### config.mk
export PLATFORM = ihp-sg13g2
export DESIGN_NAME = regfile_n
export DESIGN_NICKNAME = d
export VERILOG_FILES = /design/src/rtl/regfile_pkg.sv /design/src/rtl/regfile_rd_port.sv /design/src/rtl/regfile_n.sv
export SDC_FILE = /design/constraint.sdc
export NUM_CORES = 1
export LEC_CHECK = 0
export BUFFER_PORTS_ARGS = -buffer_cell sg13g2_buf_1
export CAP_MARGIN = 20
export CORE_MARGIN = 20
export CORE_UTILIZATION = 35
export CTS_CLUSTER_SIZE = 8
export DETAILED_ROUTE_END_ITERATION = 10
export PLACE_DENSITY_LB_ADDON = 0.08
export SLEW_MARGIN = 5
export SYNTH_ARGS = -nofsm -noshare
export SYNTH_HDL_FRONTEND = slang
export SYNTH_SLANG_ARGS = --single-unit
### constraint.sdc
create_clock -name clock -period 1.75 [get_ports clock]
set_clock_uncertainty 0.15 [all_clocks]
set_input_delay 0.175 -clock clock [delete_from_list [all_inputs] [get_ports clock]]
set_output_delay 0.175 -clock clock [all_outputs]
set_load 0.02 [all_outputs]
### src/rtl/regfile_pkg.sv
// Shared helpers for regfile_n: address-width function, byte count and the byte-merge
// used by both the write path and the optional read bypass.
package regfile_pkg;

  localparam int DEF_WIDTH = 32;
  localparam int NBYTES    = DEF_WIDTH / 8;

  // Widest word the merge helper handles; callers extend and truncate to their WIDTH.
  localparam int MAX_W  = 256;
  localparam int MAX_NB = MAX_W / 8;

  function automatic int clog2(input int n);
    int r;
    r = 0;
    while ((1 << r) < n) r = r + 1;
    return (r == 0) ? 1 : r;
  endfunction

  function automatic logic [MAX_W-1:0] byte_merge(input logic [MAX_W-1:0]  old_w,
                                                  input logic [MAX_W-1:0]  new_w,
                                                  input logic [MAX_NB-1:0] be);
    logic [MAX_W-1:0] merged;
    merged = old_w;
    for (int b = 0; b < MAX_NB; b++) begin
      if (be[b]) merged[8*b +: 8] = new_w[8*b +: 8];
    end
    return merged;
  endfunction

endpackage

### src/rtl/regfile_rd_port.sv
// One registered read port of regfile_n: address mux, range/zero masking, output register.
// Same-cycle write forwarding is compiled in only when REGFILE_BYPASS_EN is defined.
module regfile_rd_port
  import regfile_pkg::*;
#(
  parameter int WIDTH    = 32,
  parameter int DEPTH    = 16,
  parameter bit ZERO_REG = 1'b0,
  parameter int AW       = clog2(DEPTH)
) (
  input  logic             clock_i,
  input  logic             reset_i,
  input  logic             rd_en_i,
  input  logic [AW-1:0]    rd_addr_i,
  input  logic [WIDTH-1:0] mem_i [DEPTH],
`ifdef REGFILE_BYPASS_EN
  input  logic             wr_ok_i,
  input  logic [AW-1:0]    wr_addr_i,
  input  logic [WIDTH-1:0] wr_word_i,
`endif
  output logic [WIDTH-1:0] rd_data_o
);

  logic [WIDTH-1:0] rd_data_d;
  logic [WIDTH-1:0] rd_data_q;

  always_comb begin
    rd_data_d = '0;
    if ((int'(rd_addr_i) < DEPTH) && !(ZERO_REG && (rd_addr_i == '0))) begin
      rd_data_d = mem_i[rd_addr_i];
`ifdef REGFILE_BYPASS_EN
      // wr_ok_i already excludes ignored writes, so forwarding never resurrects them.
      if (wr_ok_i && (wr_addr_i == rd_addr_i)) rd_data_d = wr_word_i;
`endif
    end
  end

  always_ff @(posedge clock_i) begin
    if (reset_i) begin
      rd_data_q <= '0;
    end else if (rd_en_i) begin
      rd_data_q <= rd_data_d;
    end
  end

  assign rd_data_o = rd_data_q;

endmodule

### src/rtl/regfile_n.sv
// DEPTH x WIDTH register file, one byte-enabled write port and two registered read ports.
// Define REGFILE_BYPASS_EN to forward a same-edge write to the read ports.
module regfile_n
  import regfile_pkg::*;
#(
  parameter int WIDTH    = 32,
  parameter int DEPTH    = 16,
  parameter bit ZERO_REG = 1'b0,
  parameter int AW       = clog2(DEPTH)
) (
  input  logic               clock,
  input  logic               reset,
  input  logic               wr_en,
  input  logic [AW-1:0]      wr_addr,
  input  logic [WIDTH-1:0]   wr_data,
  input  logic [WIDTH/8-1:0] wr_be,
  input  logic               rd_en_a,
  input  logic [AW-1:0]      rd_addr_a,
  output logic [WIDTH-1:0]   rd_data_a,
  input  logic               rd_en_b,
  input  logic [AW-1:0]      rd_addr_b,
  output logic [WIDTH-1:0]   rd_data_b
);

  logic [WIDTH-1:0] mem_q [DEPTH];
  logic             wr_ok;
  logic [WIDTH-1:0] wr_word_d;

  // The merged word is formed once and shared by the array update and the bypass.
  always_comb begin
    wr_ok     = wr_en && (int'(wr_addr) < DEPTH) && !(ZERO_REG && (wr_addr == '0));
    wr_word_d = '0;
    if (int'(wr_addr) < DEPTH) begin
      wr_word_d = WIDTH'(byte_merge(MAX_W'(mem_q[wr_addr]), MAX_W'(wr_data), MAX_NB'(wr_be)));
    end
  end

  always_ff @(posedge clock) begin
    if (reset) begin
      for (int i = 0; i < DEPTH; i++) mem_q[i] <= '0;
    end else if (wr_ok) begin
      mem_q[wr_addr] <= wr_word_d;
    end
  end

  regfile_rd_port #(.WIDTH(WIDTH), .DEPTH(DEPTH), .ZERO_REG(ZERO_REG), .AW(AW)) u_rd_a (
    .clock_i   (clock),
    .reset_i   (reset),
    .rd_en_i   (rd_en_a),
    .rd_addr_i (rd_addr_a),
    .mem_i     (mem_q),
`ifdef REGFILE_BYPASS_EN
    .wr_ok_i   (wr_ok),
    .wr_addr_i (wr_addr),
    .wr_word_i (wr_word_d),
`endif
    .rd_data_o (rd_data_a)
  );

  regfile_rd_port #(.WIDTH(WIDTH), .DEPTH(DEPTH), .ZERO_REG(ZERO_REG), .AW(AW)) u_rd_b (
    .clock_i   (clock),
    .reset_i   (reset),
    .rd_en_i   (rd_en_b),
    .rd_addr_i (rd_addr_b),
    .mem_i     (mem_q),
`ifdef REGFILE_BYPASS_EN
    .wr_ok_i   (wr_ok),
    .wr_addr_i (wr_addr),
    .wr_word_i (wr_word_d),
`endif
    .rd_data_o (rd_data_b)
  );

endmodule
# Word-level counts from Yosys, hierarchy flattened

Index checks and enable logic that the tools add are counted.

Bits of input ports: 53
Register bits after elaboration: 576
Output and inout bits: 64
Word-level logic and storage cells: 42

Bitwise operators: 3
Mux-type cells: 16
Reductions and logical operators: 1
Order comparisons: 4

Operator list:

| kind                                                                 | count |
|---|---|
| 512-bit bitwise mux                                                  | 1 |
| 32-bit binary-select mux with 4-bit select                           | 3 |
| 32-bit two-way mux                                                   | 7 |
| 32-bit demux with 4-bit select                                       | 1 |
| 8-bit two-way mux                                                    | 4 |
| 5-bit >= comparator, second input constant                           | 3 |
| 4-bit inverter with 5-bit output                                     | 3 |
| 5-bit by 1-bit < comparator with 1-bit output, second input constant | 1 |
| 1-bit logical AND                                                    | 1 |

# Depth between registers and ports, before layout

Gate-level depths: netlist of the first run.

Depth after elaboration: 6
Gate-level depth with buffers: 10
Depth with buffers taken out: 5

# Cells and area by module

From an unflattened synthesis of the first run, not the netlist that was laid out.

Cell total of the unflattened synthesis: 5035
Area total of the unflattened synthesis: 74952.1 um2

By module, submodules not included:

| module          | instances | area an instance (um2) | cells each | sequential area each (um2) |
|---|---|---|---|---|
| regfile_n       | 1         | 53273.6                | 3145       | 25082.3 |
| regfile_rd_port | 2         | 10839.2                | 945        | 1567.6 |

# Worst setup path after synthesis of the first run

Ideal clock, no wire load.

Kind: input to register
Start point: input port wr_addr[1]
End point: register mem_q[110] (netlist bit)
Data arrival time: 1.056 ns
Stages: 9
Data required time: 1.476 ns
Buffers on the path: 4
Setup slack: 0.421 ns
Library setup time: 0.124 ns
Path through: buf_16 > buf_16 > buf_16 > mux4_1 > nand2_1 > nand4_1 > a22oi_1 > buf_8 > o21ai_1

Longest elaborated chain between the ends: 6
Elaborated cells between the ends (all ways): 11
Classes of those cells: order compare: 2; mux: 7; bitwise: 1; reduce/logical: 1

RTL lines:

| what                                                                                 | RTL line                           | RTL |
|---|---|---|
| start, declared                                                                      | regfile_n.sv:14                    | `input logic [AW-1:0] wr_addr,` |
| 4-bit inverter with 5-bit output (not written as such) *                             | regfile_n.sv:34, regfile_n.sv:42   |  |
| 5-bit >= comparator (not written as such) (tied with other cells)                    | regfile_n.sv:42                    | `mem_q[wr_addr] <= wr_word_d;` |
| 1-bit logical AND (not written as such) / 32-bit two-way mux (equally long branches) | regfile_n.sv:42, regfile_n.sv:34   |  |
| 32-bit two-way mux (on tied branches)                                                | regfile_n.sv:42, regfile_n.sv:34   |  |
| 32-bit demux with 4-bit select / 8-bit two-way mux (equally long branches)           | regfile_n.sv:42, regfile_pkg.sv:25 |  |
| 512-bit bitwise mux *                                                                | regfile_n.sv:42                    |  |
| end signal, assigned by index                                                        | regfile_n.sv:42                    |  |
| end, declared                                                                        | regfile_n.sv:25                    | `logic [WIDTH-1:0] mem_q [DEPTH];` |

Mark *: on every way between the ends. The rest lies on a longest branch, timed or not. The select of a mux whose other input is x is not followed.
A chain may end at the register's enable or synchronous reset.

==> results of run 1 <==
[metal layers]
layer | GRT usage | part of all wire | vias up
Metal1 | - | - | 19810
Metal2 | 0.2624 | 0.48 | 18640
Metal3 | 0.2082 | 0.49 | 1025
Metal4 | 0.001236 | 0.032 | 16
Metal5 | 0 | 0.00041 | -
[power groups by stage]
stage	sequential [uW]	combinational, uW	clock (uW)
finish	18400	3720	12500
global route	18400	4050	13100
CTS	18400	3700	12600
detailed placement	18500	3680	0
global placement	18500	3670	0
floorplan	18500	2340	0
[final cells by class]
class,count,area share
Tie cell,576,0.04829
Multi-Input combinational cell,3757,0.4322
Inverter,54,0.003480
Antenna cell,3,0.0001887
Sequential cell,576,0.3260
Clock buffer,97,0.05083
Timing Repair Buffer,1094,0.1391
[kinds of logic after synthesis]
group,after synthesis,synth area share
multiplexers,168,0.04290
other,1,0.00009766
flip-flops,576,0.3797
AO/OA/AOI/OAI,1427,0.1844
buffers and inverters,795,0.1170
AND/OR/NAND/NOR,2162,0.2759
[path summary, 6_finish.rpt]
| check | from | to | slack (ns) | cells past startpoint |
|---|---|---|---|---|
| hold reg to reg | u_rd_b.rd_data_o[9]$_SDFFE_PP0P_ | u_rd_b.rd_data_o[9]$_SDFFE_PP0P_ | 0.15 | 2 |
| hold / removal | wr_data[16] | mem_q[336]$_SDFFE_PP0P_ | 0.11 | 6 |
| setup reg to reg | mem_q[479]$_SDFFE_PP0P_ | mem_q[63]$_SDFFE_PP0P_ | 0.40 | 7 |
| setup / recovery | reset | u_rd_a.rd_data_o[25]$_SDFFE_PP0P_ | 0.05 | 10 |
[cell usage after synthesis]
master | instances | area, um^2
nand2b_1 | 646 | 5861
nand2b_2 | 1 | 14.52
mux2_1 | 161 | 2921
inv_1 | 52 | 283.0
or2_1 | 7 | 63.50
a22oi_1 | 299 | 3244
buf_8 | 87 | 2052
dfrbpq_1 | 576 | 28220
inv_2 | 1 | 7.258
buf_4 | 131 | 1901
a21oi_1 | 77 | 698.5
nor2_2 | 9 | 97.98
and2_1 | 5 | 45.36
and3_1 | 3 | 38.10
nor2_1 | 127 | 921.7
buf_1 | 330 | 2395
nor3_1 | 40 | 362.9
inv_4 | 1 | 10.89
nand3_1 | 297 | 2694
a221oi_1 | 32 | 464.5
buf_16 | 8 | 362.9
nand4_1 | 100 | 1089
nand3b_1 | 429 | 5449
buf_2 | 185 | 1678
nor4_1 | 11 | 119.8
o21ai_1 | 1009 | 9154
a21oi_2 | 10 | 145.2
nand2_1 | 370 | 2685
nor2b_1 | 117 | 1061
tiehi | 1 | 7.258
mux4_1 | 7 | 266.7
[state kept, by name, summed over array words and instances, names as in the netlist]
signal / flops
mem_q: 512
u_rd_a.rd_data_o: 32
u_rd_b.rd_data_o: 32
[per-stage QoR]
| stage | instance area, um^2 | instances | setup slack, ns |
|---|---|---|---|
| floorplan | 78500 | 5704 | 0.4206 |
| global placement | 82050 | 6050 | -0.08956 |
| detailed placement | 82060 | 6052 | -0.2644 |
| CTS | 86540 | 6154 | 0.1658 |
| global route | 86540 | 6154 | 0.07626 |
| finish | 86560 | 6157 | 0.04808 |
[cells in the final DEF (no fill, tap or decap), drive strengths merged]
cell type and count:
o21ai 1009, a21oi 87, a22oi 299, or2 7
nand3b 429, dlygate4sd3 5, antennanp 3, and2 5
inv 54, nor2b 117, nor2 136, mux4 7
nand2b 647, a221oi 32, nand2 370, buf 1186
tiehi 576, and3 3, dfrbpq 576, mux2 161
nor3 40, nor4 11, nand4 100, nand3 297
[worst reg2reg max path, delay by kind of cell (launching register included)]
| kind | cells | stage delay [ns] |
|---|---|---|
| flops | 1 | 0.21 |
| compound gates | 1 | 0.10 |
| simple gates | 3 | 0.37 |
| mux | 1 | 0.14 |
| buf+inv | 2 | 0.26 |
==> metrics.txt, run 1 <==
status complete, but fails checks; failing checks fanout limit; CTS Root Buffer Type buf_16; core footprint 210500 um^2; TritonCTS Sinks 576; maximum net fanout on the critical path 8; DRT antenna net count 0; Area growth syn-to-layout 16.46%; CTS clk-pin slew, worst paths 0.03 ns; Setup Fix Bufs, Post-CTS 0; die height 500.8 um; final hold violation count 0; Die W roughly 500 um; deepest clock path buffer count 3; cell row count 121; first-pass GRT wire length 325600 um; Power Dens Cells 399.9 nW/um^2; initial antenna violation count 1; Metal2 wire length 111900 um; hold_ws 0.1052 ns; WL Metal3 approximately 110000 um; DRC errors left 0; Cell Area, Synth 74320 um^2; crit-path leading delay family buffers and inverters; worst path cell trace dlygate4sd3_1 -> buf_1 -> buf_8 -> nor2b_1 -> nor2b_1 -> buf_8 -> buf_2 -> nand4_1 -> buf_1 -> nand3_1; crit path kind input pin to flip-flop; critical path's slowest cell dlygate4sd3_1; YS warnings 1; register area ~28000 um^2; Tmin final 1.702 ns; Worst Max-Slew Pin Slew around 0.49 ns; I/O Pins 117; Layout fillers ~13000; power share of the combinational group 0.107; sequential share of the synthesized area 0.3797; Vias between 30000 and 40000; largest net degree at the start of global routing 17; Cells after Synth 5129; Initial Util 0.3530; vias per cell 6.413; relative max-transition margin 0.8050; worst endpoint required time roughly 1.8 ns; TAP cells 0; CTS tree done; synthesis-stage register bit count 576; register share of total power 0.531; drt total wl around 230000 um; P_int between 20000 and 30000 uW; endpoints failing setup 0; max-slew violation count 0; Avg Inst Size Synth 14.49 um^2; Port Buffers 116; total of max-cap violations 0; final setup TNS 0 ns; HP Class input pin to flip-flop; CP Launch Type input pin; HPWL Detailed around 180000 um; Max VDD drop 17.59 mV; CTS buffer count 89; cts-stage hold buffer count 5; total power 34620 uW; Final nets 6201; Initial DRT Pass Iterations 5; routed wl Metal4 7565 um; share of cells above drive strength 1 0.09880; Worst path max stage delay 0.35 ns; die area about 250000 um^2; P_sw 6885 uW; max-fanout violation count 1; GRT Util Overall 0.1168; initial drt markers roughly 2500; Final Util 0.4111; fmax 0.5876 GHz; number of global-route vias before repair 38490; post-CTS sizing 0; sw frac 0.1989; H-tree depth 4; Worst-Skew Late Latency roughly 0.36 ns; P_leak 8.175 uW; period utilisation layout 0.9725; post-DR wirelength/cell about 38 um; worst path bufs/invs 6; final RePlAce weighted congestion 0.5257; GRT overflow 0; RSZ-0062 raised after global routing false; Netlist cell types 31; Multi-input gate area 37410 um^2; critical path endpoint category flip-flop; WP data arrival 1.78 ns; clock power share 0.362
(Power assumes the default switching activity.)
==> run 2: changes to the inputs <==
--- a/config.mk
+++ b/config.mk
@@ -5,10 +5,11 @@
 export SDC_FILE = /design/constraint.sdc
 export NUM_CORES = 1
 export LEC_CHECK = 0
-export BUFFER_PORTS_ARGS = -buffer_cell sg13g2_buf_1
+export BUFFER_PORTS_ARGS = -buffer_cell sg13g2_buf_2
 export CAP_MARGIN = 20
 export CORE_MARGIN = 20
 export CORE_UTILIZATION = 35
+export CTS_BUF_LIST = sg13g2_buf_8 sg13g2_buf_16
 export CTS_CLUSTER_SIZE = 8
 export DETAILED_ROUTE_END_ITERATION = 10
 export PLACE_DENSITY_LB_ADDON = 0.08
==> metrics.txt, run 2 (synthesized netlist as in run 1, its figures left out) <==
Initial DRT Pass Iterations 5 (unchanged); crit path kind input pin to flip-flop; flop2flop setup slack 0.36 ns (-0.04 ns); max reg flops 512 (unchanged); status complete, but fails checks; routed wl Metal4 8451 um (+12%); Worst Hold Launch wr_data[17]; Worst path max stage delay 0.37 ns (+0.02 ns); HP Class input pin to flip-flop; critical path's slowest cell dlygate4sd3_1; die area 250800 um^2 (unchanged); Metal2 wire length 112300 um (+0.35%); final hold violation count 0 (unchanged); Tmin final 1.733 ns (+0.03099 ns); worst endpoint required time 1.84 ns (about the same); first-pass GRT wire length 325800 um (about the same); Initial Util 0.3530 (unchanged); initial antenna violation count 0 (-1); max-fanout violation count 1 (unchanged); Vias 39870 (+0.98%); Critical R2R Capture mem_q[130]$_SDFFE_PP0P_; period utilisation layout 0.9902 (+0.01771); worst hold endpoint mem_q[497]$_SDFFE_PP0P_; relative max-transition margin 0.7994 (-0.005604); CTS Root Buffer Type buf_16; post-DR wirelength/cell 37.77 um (-0.26%); register share of total power 0.529 (-0.002); cells on worst reg2reg path 6 (-1); WP data arrival 1.82 ns (+0.04 ns); Top reg by flops mem_q; deepest clock path buffer count 3 (unchanged); cell row count 121 (unchanged); DRC errors left 0 (unchanged); endpoints failing setup 0 (unchanged); HPWL Detailed 184300 um (+0.68%); max-slew violation count 0 (unchanged); failing checks fanout limit; Power Dens Cells 395.8 nW/um^2 (-1.0%); I/O Pins 117 (unchanged); GRT overflow 0 (unchanged); Setup Fix Bufs, Post-CTS 0 (unchanged); total of max-cap violations 0 (unchanged); CTS clk-pin slew, worst paths 0.03 ns (about the same); hold depth 6 (unchanged); worst path bufs/invs 5 (-1); WL Metal3 112200 um (-1.2%); most frequent cells in the layout 1009 x o21ai_1, 646 x nand2b_1, 576 x dfrbpq_1, 576 x tiehi, 475 x buf_1; post-CTS sizing 0 (unchanged); vias per cell 6.460 (+0.73%); final RePlAce weighted congestion 0.5230 (-0.51%); power share of the combinational group 0.109 (+0.002); P_sw 6937 uW (+0.75%); Worst-Skew Late Latency 0.36 ns (about the same); number of global-route vias before repair 38620 (+0.32%); Area growth syn-to-layout 18.13%; Worst Max-Slew Pin Slew 0.5029 ns (+0.01405 ns); TritonCTS Sinks 576 (unchanged); Reg-to-Reg Start mem_q[290]$_SDFFE_PP0P_; Max VDD drop 38.65 mV (+120%); crit-path leading delay family buffers and inverters; drt total wl 233100 um (about the same); uppermost routed layer Metal5; P_leak 8.146 uW (-0.36%); most used cell, CP buf_2; initial drt markers 2389 (-5.1%); CTS buffer count 89 (unchanged); Port Buffers 116 (unchanged); worst path cell trace dlygate4sd3_1 -> buf_2 -> buf_1 -> nand3_1 -> buf_4 -> buf_2 -> nor2_1 -> a22oi_1 -> nand2_1; P_int 27810 uW (+0.30%); Die W 500.8 um (unchanged); CTS tree done; maximum net fanout on the critical path 8 (unchanged); critical path endpoint category flip-flop; clock power share 0.361 (about the same); Final nets 6218 (+0.27%); H-tree depth 4 (unchanged); share of cells above drive strength 1 0.1212 (+0.02241); total power 34750 uW (+0.39%); most common cell after layout, fill and taps aside o21ai_1; GRT Util Overall 0.1167 (-0.0001512); final setup TNS 0 ns (unchanged); Layout fillers 13240 (-0.73%); core footprint 210500 um^2 (unchanged); CP Launch Type input pin; sw frac 0.1996 (+0.0007055); largest net degree at the start of global routing 17 (unchanged); die height 500.8 um (unchanged); TAP cells 0 (unchanged); RSZ-0062 raised after global routing false; DRT antenna net count 0 (unchanged); fmax 0.5771 GHz (-1.8%)
-- run 2: tightest hold or removal path, stage by stage --
cell     delay (ns)
buf_2          0.08
inv_1          0.03
a21oi_1        0.08
nand2_1        0.07
buf_8          0.09
o21ai_1        0.05
-- run 2: how the worst max path moves through the flow --
stage | start | end | slack, ns | cells past startpoint
finish | wr_en | mem_q[503]$_SDFFE_PP0P_ | 0.02 | 9
global route | wr_en | mem_q[504]$_SDFFE_PP0P_ | 0.07 | 7
CTS | wr_en | mem_q[504]$_SDFFE_PP0P_ | 0.14 | 7
detailed placement | wr_addr[1] | mem_q[504]$_SDFFE_PP0P_ | -0.27 | 8
global placement | wr_addr[1] | mem_q[504]$_SDFFE_PP0P_ | -0.26 | 8
floorplan | wr_addr[1] | mem_q[110]$_SDFFE_PP0P_ | 0.42 | 9
-- run 2: stage by stage --
step	setup WS, ns	instances	hold WS (ns)	area [um^2]	utilization
after global placement	-0.2632	6066	0.1440	83270	0.3955
after floorplan	0.4206	5704	0.1384	78500	-
after global routing	0.06879	6171	0.01579	87800	0.4170
final	0.01709	6172	0.09882	87800	0.4170
after CTS	0.1448	6171	0.001760	87800	0.4170
after detailed placement	-0.2732	6067	0.1529	83280	0.3956
-- run 2: routing by layer --
metal | vias to the layer above | track usage
Metal5 | - | 0
Metal4 | 7 | 0.001994
Metal3 | 1158 | 0.2050
Metal2 | 18900 | 0.2648
Metal1 | 19810 | -
-- run 2: layout make-up --
type | instances | area, um^2 | area share
Sequential cell | 576 | 28220 | 0.3214
Antenna cell | 1 | 5.443 | 0.00006200
Clock buffer | 97 | 4400 | 0.05011
Inverter | 54 | 301.2 | 0.003430
Timing Repair Buffer | 1111 | 13290 | 0.1514
Tie cell | 576 | 4180 | 0.04761
Multi-Input combinational cell | 3757 | 37410 | 0.4261
-- run 2: power groups by stage --
stage,Clock [uW],Sequential [uW],Combinational [uW]
floorplan,0,18500,2340
global placement,0,18600,3750
detailed placement,0,18600,3750
CTS,12600,18400,3780
global route,13100,18400,4130
finish,12600,18400,3800
-- run 2: what timing repair did --
item / 4_1_cts / 5_1_grt
endpoints found under the setup margin: 0 / 0
hold endpoints to repair: 16 / 0
hold buffers: 7 / 0
==> run 3: changes to the inputs <==
--- a/config.mk
+++ b/config.mk
@@ -7,6 +7,7 @@
 export LEC_CHECK = 0
 export BUFFER_PORTS_ARGS = -buffer_cell sg13g2_buf_2
 export CAP_MARGIN = 20
+export CORE_ASPECT_RATIO = 1.2
 export CORE_MARGIN = 20
 export CORE_UTILIZATION = 35
 export CTS_BUF_LIST = sg13g2_buf_8 sg13g2_buf_16
==> metrics.txt, run 3 (synthesized netlist as in run 1, its figures left out) <==
DRT antenna net count 0 (unchanged); TritonCTS Sinks 576 (unchanged); deepest clock path buffer count 3 (unchanged); initial drt markers 2461 (+3.0%); cells on worst reg2reg path 6 (unchanged); total power 34660 uW (-0.26%); worst path cell trace buf_2 -> buf_16 -> buf_8 -> buf_1 -> buf_1 -> mux2_1 -> nand3_1 -> nand4_1 -> buf_1 -> nor2_1 -> o21ai_1; crit-path leading delay family buffers and inverters; cell area after layout 86400 um^2 (-1.6%); CTS buffer count 89 (unchanged); Critical Path End mem_q[357]$_SDFFE_PP0P_; max-fanout violation count 1 (unchanged); drt total wl 232200 um (-0.39%); most common cell after layout, fill and taps aside o21ai_1; CP Launch Point wr_addr[1]; GRT overflow 0 (unchanged); I/O Pins 117 (unchanged); Initial Util 0.3543 (+0.001243); Worst Hold Launch wr_data[17]; P_leak 8.143 uW (about the same); critical path endpoint category flip-flop; share of cells above drive strength 1 0.1089 (-0.01234); relative max-transition margin 0.8587 (+0.05921); Area growth syn-to-layout 16.24%; Max VDD drop 11.91 mV (-69%); die area 251000 um^2 (about the same); non-filler instance count after layout 6145 (-0.44%); hold_ws 0.1007 ns (+0.001914 ns); Critical R2R Capture mem_q[275]$_SDFFE_PP0P_; initial antenna violation count 2 (+2); Reg-to-Reg Start mem_q[51]$_SDFFE_PP0P_; Top reg by flops mem_q; vias per cell 6.467 (+0.10%); TAP cells 0 (unchanged); cell row count 132 (+9.1%); maximum net fanout on the critical path 8 (unchanged); most frequent cells in the layout 1009 x o21ai_1, 646 x nand2b_1, 576 x dfrbpq_1, 576 x tiehi, 521 x buf_1; WP data arrival 1.82 ns (about the same); final hold violation count 0 (unchanged); endpoints failing setup 0 (unchanged); register area 28220 um^2 (unchanged); core footprint 209800 um^2 (-0.35%); DRC errors left 0 (unchanged); crit path kind input pin to flip-flop; CTS tree done; total of max-cap violations 0 (unchanged); CTS clk-pin slew, worst paths 0.03 ns (about the same); Vias 39740 (-0.34%); Port Buffers 116 (unchanged); Worst path depth 11 (+2); max reg flops 512 (unchanged); period utilisation layout 0.9894 (about the same); Die W 460.7 um (-8.0%); Power Dens Cells 401.2 nW/um^2 (+1.4%); post-DR wirelength/cell 37.78 um (about the same); flop2flop setup slack 0.39 ns (+0.03 ns); status complete, but fails checks; Layout fillers 13290 (+0.39%); # diodes 0 (-1); Worst Max-Slew Pin Slew 0.3544 ns (-0.1485 ns); most used cell, CP buf_1; Tmin final 1.731 ns (-0.001501 ns); HPWL Detailed 180400 um (-2.1%); Placed Area 81770 um^2 (-1.8%); Multi-input gate area 37410 um^2 (unchanged); CTS Root Buffer Type buf_16; worst path bufs/invs 6 (+1); Setup Fix Bufs, Post-CTS 0 (unchanged); placed instance count 6034 (-0.54%); post-CTS sizing 0 (unchanged); fmax 0.5776 GHz (about the same); HP Class input pin to flip-flop; GRT Util Overall 0.1169 (+0.0001972); die height 544.8 um (+8.8%); failing checks fanout limit; H-tree depth 4 (unchanged); max-slew violation count 0 (unchanged); CP Launch Type input pin; first-pass GRT wire length 325500 um (about the same); final setup TNS 0 ns (unchanged); Worst-Skew Late Latency 0.37 ns (about the same); Final nets 6192 (-0.42%); Worst path max stage delay 0.29 ns (-0.08 ns); critical path's slowest cell buf_1; largest net degree at the start of global routing 17 (unchanged); number of global-route vias before repair 38770 (+0.39%); final RePlAce weighted congestion 0.4749 (-9.2%); RSZ-0062 raised after global routing false; worst endpoint required time 1.83 ns (about the same); Initial DRT Pass Iterations 5 (unchanged)
[run 3: changes by cell type in the layout (fill, tap and decap cells not counted)]
| cell | previous run | this run |
|---|---|---|
| buf_4 | 120 | 119 |
| buf_1 | 475 | 521 |
| buf_8 | 182 | 137 |
| dlygate4sd3_1 | 7 | 14 |
| buf_16 | 117 | 104 |
| buf_2 | 307 | 287 |
| antennanp | 1 | 0 |
[run 3: worst min-delay path by stage]
stage          slack, ns                                end  cells past startpoint
6_report            0.10            mem_q[497]$_SDFFE_PP0P_                      6
5_1_grt             0.02             mem_q[44]$_SDFFE_PP0P_                      5
4_1_cts            0.003            mem_q[465]$_SDFFE_PP0P_                      6
3_5_place_dp        0.15  u_rd_b.rd_data_o[17]$_SDFFE_PP0P_                      2
3_3_place_gp        0.14  u_rd_b.rd_data_o[17]$_SDFFE_PP0P_                      2
2_1_floorplan       0.14            mem_q[395]$_SDFFE_PP0P_                      2
[run 3: metal layers]
layer / GRT usage / part of all wire / vias to the layer above / wire (um)
Metal3: 0.2008 / 0.47 / 1063 / 109200
Metal4: 0.001804 / 0.036 / 24 / 8386
Metal2: 0.2702 / 0.49 / 18890 / 114300
Metal5: 0.0003661 / 0.0015 / - / 342
Metal1: - / - / 19770 / -
[run 3: where the power goes]
| group | switching [uW] | total, uW | internal (uW) |
|---|---|---|---|
| clock | 4520 | 12600 | 8050 |
| sequential | 190 | 18400 | 18200 |
| combinational | 2230 | 3710 | 1490 |
[run 3: worst min-delay path: cells and delay by family]
family          cells  cell delay, ns
buf+inv             3            0.22
compound gates      2            0.13
simple gates        1            0.04
[run 3: metrics by stage]
stage | setup slack (ns) | utilization
after floorplan | 0.4206 | -
after global placement | -0.08379 | 0.3896
after detailed placement | -0.3494 | 0.3897
after CTS | 0.09803 | 0.4118
after global routing | 0.01121 | 0.4118
final | 0.01859 | 0.4118
[run 3: timing repair]
action                                 4_1_cts  5_1_grt
hold buffers                                14        0
endpoints found under the hold margin       37        0
setup endpoints to repair                    0        0
[run 3: layout make-up]
type | instances | area share
Tie cell | 576 | 0.04839
Sequential cell | 576 | 0.3266
Timing Repair Buffer | 1085 | 0.1376
Inverter | 54 | 0.003486
Multi-Input combinational cell | 3757 | 0.4330
Clock buffer | 97 | 0.05093
